File: config.mk
export PLATFORM = asap7
export DESIGN_NAME = icache_axi_rd_bridge
export DESIGN_NICKNAME = d
export VERILOG_FILES = /design/src/rtl/icache_axi_rd_bridge.sv
export SDC_FILE = /design/constraint.sdc
export NUM_CORES = 1
export LEC_CHECK = 0
export BUFFER_PORTS_ARGS = -buffer_cell BUFx3_ASAP7_75t_R
export CORE_MARGIN = 1
export CORE_UTILIZATION = 45
export CORNER = BC
export CTS_BUF_LIST = BUFx8_ASAP7_75t_R BUFx16f_ASAP7_75t_R
export DETAILED_ROUTE_END_ITERATION = 8
export GPL_ROUTABILITY_DRIVEN = 0
export PLACE_DENSITY = 0.75
export SLEW_MARGIN = 10
export SYNTH_ARGS = -nofsm -noshare
export SYNTH_HDL_FRONTEND = slang
export SYNTH_SLANG_ARGS = --single-unit
File: constraint.sdc
# times in ps, capacitances in fF
create_clock -name clk_g -period 441 [get_ports clk_g]
set_clock_uncertainty 15 [all_clocks]
set_input_delay 22.05 -clock clk_g [delete_from_list [all_inputs] [get_ports clk_g]]
set_output_delay 22.05 -clock clk_g [all_outputs]
set_load 10 [all_outputs]
File: src/rtl/icache_axi_rd_bridge.sv
// icache_axi_rd_bridge
// AXI4 read master for the instruction cache miss/uncached port. It takes one
// request at a time and issues one INCR burst. The 32-bit R beats are shifted
// into a 128-bit result, which is returned with a single-cycle ret_valid pulse.
module icache_axi_rd_bridge #(
    parameter logic [3:0]  AXI_ID         = 4'd0,
    parameter int unsigned CACHED_BEATS   = 4,
    parameter int unsigned UNCACHED_BEATS = 2
) (
    input  logic         clk_g,
    input  logic         resetn,
    // icache request / return
    input  logic         rd_req,
    input  logic         rd_uncache,
    input  logic [31:0]  rd_addr,
    output logic         rd_rdy,
    output logic         ret_valid,
    output logic [127:0] ret_data,
    // AXI AR channel
    output logic [3:0]   arid,
    output logic [31:0]  araddr,
    output logic [7:0]   arlen,
    output logic [2:0]   arsize,
    output logic [1:0]   arburst,
    output logic [1:0]   arlock,
    output logic [3:0]   arcache,
    output logic [2:0]   arprot,
    output logic         arvalid,
    input  logic         arready,
    // AXI R channel
    input  logic [3:0]   rid,
    input  logic [31:0]  rdata,
    input  logic [1:0]   rresp,
    input  logic         rlast,
    input  logic         rvalid,
    output logic         rready,
    // rlast disagreed with the beat count
    output logic         proto_err
);

    localparam int unsigned DATA_W = 128;
    localparam int unsigned BEAT_W = 32;
    // Counter holds CACHED_BEATS itself, so it never wraps mid-burst
    localparam int unsigned CNT_W  = $clog2(CACHED_BEATS + 1);

    localparam logic [7:0]       LEN_CACHED   = 8'(CACHED_BEATS - 1);
    localparam logic [7:0]       LEN_UNCACHED = 8'(UNCACHED_BEATS - 1);
    localparam logic [CNT_W-1:0] EXP_CACHED   = CNT_W'(CACHED_BEATS);
    localparam logic [CNT_W-1:0] EXP_UNCACHED = CNT_W'(UNCACHED_BEATS);

    typedef enum logic [1:0] {
        S_IDLE = 2'd0,
        S_ADDR = 2'd1,
        S_DATA = 2'd2,
        S_RESP = 2'd3
    } state_t;

    state_t           state;
    state_t           state_nx;
    logic [CNT_W-1:0] beat_cnt;
    logic [CNT_W-1:0] exp_beats;
    logic             uncache_q;
    logic             accept_c;
    logic             beat_fire_c;
    logic             last_beat_c;
    logic [CNT_W-1:0] beat_cnt_inc_c;
    logic             unused_c;

    // Constant AR attributes
    assign arid    = AXI_ID;
    assign arsize  = 3'b010;
    assign arburst = 2'b01;
    assign arlock  = 2'b00;
    assign arprot  = 3'b000;

    // rid/rresp carry no information this bridge acts on
    assign unused_c = ^{rid, rresp};

    // Ready for a new request only when nothing is outstanding
    assign rd_rdy = (state == S_IDLE);

    // Next-state decode and handshake qualifiers
    always_comb begin
        state_nx       = state;
        accept_c       = 1'b0;
        beat_fire_c    = 1'b0;
        beat_cnt_inc_c = CNT_W'(beat_cnt + CNT_W'(1));
        last_beat_c    = 1'b0;
        case (state)
            S_IDLE: begin
                accept_c = rd_req;
                if (rd_req) begin
                    state_nx = S_ADDR;
                end
            end
            S_ADDR: begin
                if (arready) begin
                    state_nx = S_DATA;
                end
            end
            S_DATA: begin
                beat_fire_c = rvalid;
                last_beat_c = (beat_cnt_inc_c == exp_beats);
                if (rvalid && last_beat_c) begin
                    state_nx = S_RESP;
                end
            end
            S_RESP: begin
                state_nx = S_IDLE;
            end
            default: begin
                state_nx = S_IDLE;
            end
        endcase
    end

    // State register
    always_ff @(posedge clk_g) begin
        if (!resetn) begin
            state <= S_IDLE;
        end else begin
            state <= state_nx;
        end
    end

    // Registered channel strobes, derived from the upcoming state
    always_ff @(posedge clk_g) begin
        if (!resetn) begin
            arvalid   <= 1'b0;
            rready    <= 1'b0;
            ret_valid <= 1'b0;
            proto_err <= 1'b0;
        end else begin
            arvalid   <= (state_nx == S_ADDR);
            rready    <= (state_nx == S_DATA);
            ret_valid <= (state_nx == S_RESP);
            proto_err <= beat_fire_c && (rlast != last_beat_c);
        end
    end

    // Request capture: the AR payload is frozen for the whole transaction
    always_ff @(posedge clk_g) begin
        if (!resetn) begin
            araddr    <= 32'd0;
            arlen     <= 8'd0;
            arcache   <= 4'd0;
            uncache_q <= 1'b0;
            exp_beats <= '0;
        end else if (accept_c) begin
            araddr    <= rd_addr;
            uncache_q <= rd_uncache;
            arlen     <= rd_uncache ? LEN_UNCACHED : LEN_CACHED;
            arcache   <= rd_uncache ? 4'b0000 : 4'b1111;
            exp_beats <= rd_uncache ? EXP_UNCACHED : EXP_CACHED;
        end
    end

    // Beat counter: cleared per request, bumped on each accepted beat
    always_ff @(posedge clk_g) begin
        if (!resetn) begin
            beat_cnt <= '0;
        end else if (accept_c) begin
            beat_cnt <= '0;
        end else if (beat_fire_c) begin
            beat_cnt <= beat_cnt_inc_c;
        end
    end

    // Shift beats in from the top so the final beat lands in [127:96]
    always_ff @(posedge clk_g) begin
        if (!resetn) begin
            ret_data <= '0;
        end else if (beat_fire_c) begin
            ret_data <= {rdata, ret_data[DATA_W-1:BEAT_W]};
        end
    end

endmodule

==> Word level (Yosys, flattened, before mapping) <==
Cells that the tools add are included.
{ "op_classes": {"n_addsub": 1, "n_eq_ne": 8, "n_mux": 10, "n_bitwise": 1, "n_reduce_logical": 4} }
{ "op_table": {"columns": ["op", "n"], "rows": [
  ["$eq 2x2->1 const B", 4],
  ["$mux 2", 4],
  ["$pmux 2 s4", 1],
  ["$eq 2x1->1 const B", 2],
  ["$mux 4", 1],
  ["$add 3x1->3 const B", 1],
  ["$eq 3x3->1", 1],
  ["$mux 1", 3],
  ["$mux 3", 1],
  ["$logic_and 1x1->1", 2],
  ["$logic_not 2->1", 1],
  ["$reduce_or 2->1", 1],
  ["$ne 1x1->1", 1],
  ["$not 1->1", 1]
]} }
{ "word_totals": {"ff_bits": 184, "output_inout_bits": 191} }

==> Longest topological paths before layout <==
Gate-level depths: netlist of run 1.
{ "depth": {"word_depth": 6, "mapped_depth": 6, "mapped_depth_nobuf": 4} }

==> Least setup slack after synthesis of run 1 <==
OpenSTA, ideal clock, no wires.
{ "synth_path": {"path_kind": "register to register", "start": "reg state[1]", "end": "reg ret_data[10]", "t_arrival_ps": 146.5, "required_ps": 410.7, "path_slack_ps": 264.1, "path_stages_with_launch": 6, "synth_period_minus_slack_ps": 176.9, "path_cell_list": "DFFHQNx1 > INVx2 > NAND3x2 > BUFx2 > BUFx2 > OA211x2"} }
{ "synth_between": {"elab_chain_len": 2} }
{ "synth_lines": {"columns": ["element", "line", "rtl"], "rows": [
  ["from (decl)", "58", "state_t state;"],
  ["from (signal assigned)", "122", "state <= state_nx;"],
  ["$eq 2x2->1", "89", "case (state)"],
  ["$mux 1", "89", null],
  ["to (signal assigned)", "174", "ret_data <= {rdata, ret_data[DATA_W-1:BEAT_W]};"],
  ["to (decl)", "18", "output logic [127:0] ret_data,"]
]} }
No other way between the ends.
A chain may end at the register's enable or synchronous reset.

==> Worst setup path in the final report of run 1 <==
{ "layout_path": {"start": "reg state[0]", "end": "reg araddr[28]"} }
{ "layout_between": {"elab_chain_len": 2} }
{ "layout_lines": {"columns": ["element", "line", "rtl"], "rows": [
  ["$logic_not 2->1", "89", null],
  ["$mux 1", "89", null],
  ["to (signal assigned)", "150", "araddr <= rd_addr;"],
  ["to (decl)", "21", "output logic [31:0] araddr,"]
]} }
No other way between the ends.

==> summary.txt, run 1 <==
Timing
  • Max frequency: 3.43 GHz
  • RSZ-0062 raised after global routing: false
  • Period minus WS final: 291 ps
  • Period utilisation layout: 66.1%
  • Count of endpoints failing setup in the final report: 0
  • Worst-Margin Slew: 217 ps
  • Max Transition Viols Final: 0
  • Setup TNS: 0 ps
  • Relative slew slack: 32.1%
  • Final-report hold violation count: 0

Placed design
  • Quantity of I/O buffers inserted on ports: 241
  • DP Wirelength: 1500 um
  • Placed cell areas: 120 um^2

Clock tree
  • Maximum level of the CTS H-tree: 4
  • Number of buffers created by CTS: 17
  • TritonCTS clock tree: done
  • Setup Fix Bufs, Post-CTS: 0
  • Clock slew at the register clock pins of the worst setup and hold paths: 13 ps
  • Insertion delay of the later-clocked pin in the worst-skew pair: 60 ps
  • Number of cells upsized or downsized after cts: 0
  • Hold-fix buffers at CTS: 171
  • Sinks on Clock Net: 172
  • Root buffer cell: BUFx8
  • Worst-case clock buffer depth: 2

Setup path
  • Endpoint arrival time on the critical path: 326 ps
  • Reg-to-reg critical path endpoint: araddr[28]$_SDFFE_PN0P_
  • Kind of start point of the critical path: flip-flop
  • Max FO, Critical Path: 36
  • CP Capture Type: flip-flop
  • Critical setup path kind: flip-flop to flip-flop
  • Origin of the critical flop-to-flop path: state[0]$_SDFF_PN0_
  • Start point of the critical path: state[0]$_SDFF_PN0_
  • Data required time at the worst endpoint: 476 ps
  • Reg-to-reg slack, setup: 150 ps
  • Length in cells of the worst reg-to-reg path: 5

Detailed routing
  • Total vias in the final route: 8037
  • Post-route DRC violation count: 0
  • Total wirelength of the detailed-routed design: 2310 um
  • Number of violations reported at the end of detailed-routing iteration 0: 210
  • Per-cell routed wire length: 1.81 um
  • Detailed-router iteration count before antenna repair: 3
  • Antenna-violating nets left: 0
  • Per-cell via count in the routed design: 6.28

Logic synthesis
  • Asr flop ratio synth: 0%
  • Share of the synthesized area in the top cell type: 49.6%
  • Main combinational cell family by area after synthesis: compound AO/OA/AOI/OAI gates
  • Register bit count reported by yosys: 172
  • XOR/XNOR share of the synthesized area: 0.318%
  • Sequential element share of the synthesized area: 49.6%
  • Post-synthesis area per instance: 0.129 um^2
  • Gate count of the mapped netlist: 785
  • Simple-Gate Fraction of Synth Area: 13.0%
  • Area fraction in compound gates after synthesis: 22.9%
  • Cell taking the most area after synthesis: DFFHQNx1
  • Post-synthesis instance area: 101 um^2
  • Library cells used by synthesis: 26
  • Arithmetic-cell share of the synthesized area counting full adders, half adders and majority gates: 0%
  • Yosys Warn Count: 1
  • Cell types occupying the most area after synthesis: DFFHQNx1, OA211x2, NAND2x1
  • Primary flip-flop cell chosen by synthesis mapping: DFFHQNx1

Cells and area
  • Count of inserted antenna diode cells: 0
  • Sequential cell area: 50.2 um^2
  • Total number of nets in the final design: 1235
  • Fraction of final layout cells with drive strength greater than 1: 56.0%
  • Leading cell types in the layout, fill and taps excluded: BUFx3, INVx1, DFFHQNx1
  • Most common cell after layout, fill and taps aside: BUFx3
  • FILL cells: 1075
  • Area grow syn2layout: 40.4%
  • Area of all placed cells without fillers: 142 um^2
  • Area taken by multi-input logic gates: 36.7 um^2

Worst hold path
  • Worst-case hold path end point: araddr[14]$_SDFFE_PN0P_
  • Min-delay worst type: primary input to flip-flop
  • Depth of the worst hold-timing path: 5
  • Launch point of the worst hold path: rd_addr[14]

GRT
  • Vias in the first global route: 7546
  • Overall global routing resource usage: 9.61%
  • Maximum number of pins on one net before global-route repair: 127
  • Residual overflow from global routing: 0
  • Wire length of the first global-routing pass: 3610 um

Outcome
  • Status: complete, no violations

Die
  • Horizontal die dimension: 17.0 um
  • Starting density of the core: 45.6%
  • Number of top-level design ports: 268
  • Placeable core region: 221 um^2
  • Row Count: 55
  • Chip height: 17.0 um
  • Die outline area: 288 um^2

Power and ir drop
  • Leakage power: 96.3 nW
  • Highest ir drop seen on vdd: 0.00426 V
  • Power density relative to cell area: 11800 nW/um^2

Run
  • Max-cap viol count: 0
## through the flow
stage	power, W	hold slack (ps)	std cells	setup slack [ps]	util (%)
finish	0.00167	2.51	1280	150	64.1
global placement	0.000949	21.8	1078	164	54.3
global route	0.00170	1.60	1280	140	64.1
floorplan	0.000886	15.3	803	264	-
CTS	0.00167	1.13	1280	153	64.1
detailed placement	0.000950	22.0	1078	164	54.3
## where the power goes
group	switching (W)	internal [W]	total [W]	leakage, nW
Clock	0.000301	0.000396	0.000697	7.09
Sequential	0.0000142	0.000631	0.000645	28.2
Combinational	0.000194	0.000133	0.000328	61.1
## cell type report
cell class	count	area share, %
repair buffers	419	24.1
flip-flops and latches	172	35.4
inverters	173	5.35
clock buffers	18	3.97
well taps	110	2.26
clock inverters	13	2.48
multi-input cells	355	25.8
tie cells	20	0.617
## how the worst max path moves through the flow
stage | slack [ps] | end
global route | 140 | araddr[29]$_SDFFE_PN0P_
CTS | 153 | araddr[25]$_SDFFE_PN0P_
finish | 150 | araddr[28]$_SDFFE_PN0P_
floorplan | 264 | ret_data[10]$_SDFFE_PN0P_
global placement | 164 | araddr[24]$_SDFFE_PN0P_
detailed placement | 164 | araddr[25]$_SDFFE_PN0P_
## cells in the mapped netlist (2+ instances only)
master / number
AO21x1: 35
AOI21x1: 4
NAND2x1: 99
BUFx3: 4
DFFHQNx1: 172
XNOR2x2: 2
AND4x1: 2
OA21x2: 2
BUFx2: 73
OA211x2: 165
OR2x2: 32
OR3x1: 2
BUFx6f: 6
AND3x1: 4
INVx1: 172
## cells by family (layout without fill, tap and decap cells)
kind of cell    Yosys count  after routing
xor+xnor                  2              2
buf+inv                 256            623
simple gates            146            146
flops                   172            172
other cells               2             20
compound gates          207            207
## metal layers
layer	GRT usage, %	vias to the layer above	wire (um)
M7	0	-	0
M6	0	0	0
M5	3.39	0	115
M4	4.63	164	286
M3	17.9	513	1050
M2	21.5	4138	863
M1	-	3222	-
## flip-flops by register name (all words and copies together), names as in the netlist
| register | count |
|---|---|
| araddr | 32 |
| arcache | 1 |
| arlen | 1 |
| arvalid | 1 |
| beat_cnt | 3 |
| exp_beats | 1 |
| proto_err | 1 |
| ret_data | 128 |
| ret_valid | 1 |
| rready | 1 |
| state | 2 |
## worst max-delay path, stage by stage (launching register included)
cell      delay (ps)
DFFHQNx1          58
AND2x4            36
NAND2x1           86
BUFx3             36
OA211x2           21
BUFx2             14
Power figures use the tool's default switching activity.
==> run 2: changes to the inputs <==
--- a/config.mk
+++ b/config.mk
@@ -12,7 +12,7 @@
 export CTS_BUF_LIST = BUFx8_ASAP7_75t_R BUFx16f_ASAP7_75t_R
 export DETAILED_ROUTE_END_ITERATION = 8
 export GPL_ROUTABILITY_DRIVEN = 0
-export PLACE_DENSITY = 0.75
+export PLACE_DENSITY = 0.78
 export SLEW_MARGIN = 10
 export SYNTH_ARGS = -nofsm -noshare
 export SYNTH_HDL_FRONTEND = slang
==> constraint.sdc (replaced) <==
# times in ps, capacitances in fF
create_clock -name clk_g -period 240 [get_ports clk_g]
set_clock_uncertainty 15 [all_clocks]
set_input_delay 12 -clock clk_g [delete_from_list [all_inputs] [get_ports clk_g]]
set_output_delay 12 -clock clk_g [all_outputs]
set_load 10 [all_outputs]
==> summary.txt, run 2 (same netlist as run 1, synthesis figures left out) <==
Setup path
  • Max FO, Critical Path: 107 (was 36)
  • Data required time at the worst endpoint: 271 ps (was 476 ps)
  • Kind of start point of the critical path: flip-flop (unchanged)
  • Origin of the critical flop-to-flop path: state[0]$_SDFF_PN0_ (unchanged)
  • Start point of the critical path: state[0]$_SDFF_PN0_ (unchanged)
  • CP Capture Type: flip-flop (unchanged)
  • Endpoint arrival time on the critical path: 271 ps (was 326 ps)
  • Critical setup path kind: flip-flop to flip-flop (unchanged)

Clock tree
  • Insertion delay of the later-clocked pin in the worst-skew pair: 61 ps (was 60 ps)
  • Root buffer cell: BUFx8 (unchanged)
  • Sinks on Clock Net: 172 (unchanged)
  • Maximum level of the CTS H-tree: 4 (unchanged)
  • Number of buffers created by CTS: 17 (unchanged)
  • TritonCTS clock tree: done (unchanged)
  • Worst-case clock buffer depth: 2 (unchanged)
  • Clock slew at the register clock pins of the worst setup and hold paths: 12 ps (was 13 ps)

Cells and area
  • Final Non-Filler Cells: 1359 (was 1280)
  • Leading cell types in the layout, fill and taps excluded: BUFx3, BUFx2, INVx1 (was BUFx3, INVx1, DFFHQNx1)
  • Max reg flops: 128 (unchanged)
  • Most common cell after layout, fill and taps aside: BUFx3 (unchanged)
  • Area grow syn2layout: 46.5% (was 40.4%)
  • Count of inserted antenna diode cells: 0 (unchanged)
  • Total number of nets in the final design: 1313 (was 1235)
  • Area of all placed cells without fillers: 148 um^2 (was 142 um^2)
  • Top register by number of flip-flops: ret_data (unchanged)
  • Largest regs: ret_data: 128 flops, araddr: 32 flops, beat_cnt: 3 flops (unchanged)
  • Fraction of final layout cells with drive strength greater than 1: 58.8% (was 56.0%)

Power and ir drop
  • Reg power frac: 37.6% (was 38.6%)
  • Leakage power: 104 nW (was 96.3 nW)
  • Net switching power of the design: 0.000950 W (was 0.000510 W)
  • PnR Total Power: 0.00316 W (was 0.00167 W)
  • Power density relative to cell area: 21300 nW/um^2 (was 11800 nW/um^2)
  • Comb pwr share: 20.0% (was 19.6%)
  • Highest ir drop seen on vdd: 0.00787 V (was 0.00426 V)
  • Portion of total power attributed to the clock network: 42.4% (was 41.7%)
  • Internal Pwr Total: 0.00220 W (was 0.00116 W)
  • Sw Share: 30.1% (was 30.5%)

Detailed routing
  • Antenna-violating nets left: 0 (unchanged)
  • Per-cell routed wire length: 1.85 um (was 1.81 um)
  • Number of violations reported at the end of detailed-routing iteration 0: 305 (was 210)
  • Total vias in the final route: 8584 (was 8037)
  • Per-cell via count in the routed design: 6.32 (was 6.28)
  • Post-route DRC violation count: 0 (unchanged)
  • Total wirelength of the detailed-routed design: 2510 um (was 2310 um)
  • Detailed-router iteration count before antenna repair: 4 (was 3)

Die
  • Starting density of the core: 45.6% (unchanged)
  • Row Count: 55 (unchanged)
  • Horizontal die dimension: 17.0 um (unchanged)
  • Die outline area: 288 um^2 (unchanged)
  • Placeable core region: 221 um^2 (unchanged)
  • Number of top-level design ports: 268 (unchanged)
  • Chip height: 17.0 um (unchanged)

Worst hold path
  • Min-delay worst type: primary input to flip-flop (unchanged)
  • Launch point of the worst hold path: rvalid (was rd_addr[14])

GRT
  • Overall global routing resource usage: 10.3% (was 9.61%)
  • Maximum number of pins on one net before global-route repair: 108 (was 127)
  • Vias in the first global route: 8077 (was 7546)
  • Residual overflow from global routing: 0 (unchanged)
  • Wire length of the first global-routing pass: 3850 um (was 3610 um)

Timing
  • Final-report hold violation count: 0 (unchanged)
  • Worst-Margin Slew: 181 ps (was 217 ps)
  • Max frequency: 4.17 GHz (was 3.43 GHz)
  • Setup TNS: 0 ps (unchanged)
  • Final Worst Setup Slack: 0.0903 ps (was 150 ps)
  • Period utilisation layout: 100% (was 66.1%)
  • Period minus WS final: 240 ps (was 291 ps)
  • Max Transition Viols Final: 0 (unchanged)
  • Count of endpoints failing setup in the final report: 0 (unchanged)
  • RSZ-0062 raised after global routing: false (unchanged)
  • Relative slew slack: 43.5% (was 32.1%)

Outcome
  • Status: complete, no violations (unchanged)

Placed design
  • Placed cell areas: 121 um^2 (was 120 um^2)
  • DP Wirelength: 1530 um (was 1500 um)
  • Quantity of I/O buffers inserted on ports: 241 (unchanged)
  • Placement Setup Slack: 39.7 ps (was 164 ps)
  • Number of placed cells counting well taps: 1084 (was 1078)

Run
  • Max-cap viol count: 0 (unchanged)
==> run 2: final cells by class <==
| type | instances | area (um^2) |
|---|---|---|
| multi-input combinational | 355 | 36.7 |
| fill | 1011 | 73.3 |
| clock buffer | 20 | 6.12 |
| clock inverter | 12 | 2.80 |
| tap | 110 | 3.21 |
| timing repair buffer | 497 | 40.6 |
| sequential | 172 | 50.2 |
| inverter | 173 | 7.58 |
| tie | 20 | 0.875 |
==> run 2: what timing repair did <==
action / CTS / global route
hold buffers: 224 / 18
setup buffers: 0 / 1
cloned: 0 / 0
resized for setup: 1 / 1
endpoints found under the setup margin: 1 / 1
pin swaps: 0 / 0
endpoints found under the hold margin: 80 / 19
==> run 2: routing by layer <==
layer	track usage (%)	wire, um	share of wire [%]
M5	3.50	131	5.2
M7	0	0	0
M3	20.0	1200	48
M2	22.3	873	35
M4	4.70	314	12
M6	0	0	0
==> run 2: metrics by stage <==
step	hold WS, ps	utilization (%)
2_1_floorplan	5.24	-
3_3_place_gp	18.5	54.8
5_1_grt	1.33	66.9
4_1_cts	-7.72	66.2
6_report	2.06	66.9
3_5_place_dp	18.6	54.8
==> run 2: worst paths after layout <==
| path | endpoint | slack [ps] | cells past startpoint |
|---|---|---|---|
| setup / recovery | ret_data[77]$_SDFFE_PN0P_ | 0.09 | 5 |
| hold / removal | ret_valid$_SDFF_PN0_ | 2 | 5 |
| hold reg to reg | arlen[0]$_SDFFE_PN0P_ | 22 | 1 |
| setup reg to reg | ret_data[77]$_SDFFE_PN0P_ | 0.09 | 5 |
==> run 2: critical path, stage by stage (launching register included) <==
cell,delay (ps)
DFFHQNx2,51
BUFx3,19
NAND3x2,11
BUFx24,24
NAND2x1,26
OA211x2,23
==> run 2: power groups by stage <==
stage / sequential (W) / clock, W / combinational [W]
floorplan: 0.00121 / 0 / 0.000414
global placement: 0.00122 / 0 / 0.000529
detailed placement: 0.00122 / 0 / 0.000531
CTS: 0.00119 / 0.00134 / 0.000612
global route: 0.00119 / 0.00138 / 0.000648
finish: 0.00119 / 0.00134 / 0.000631
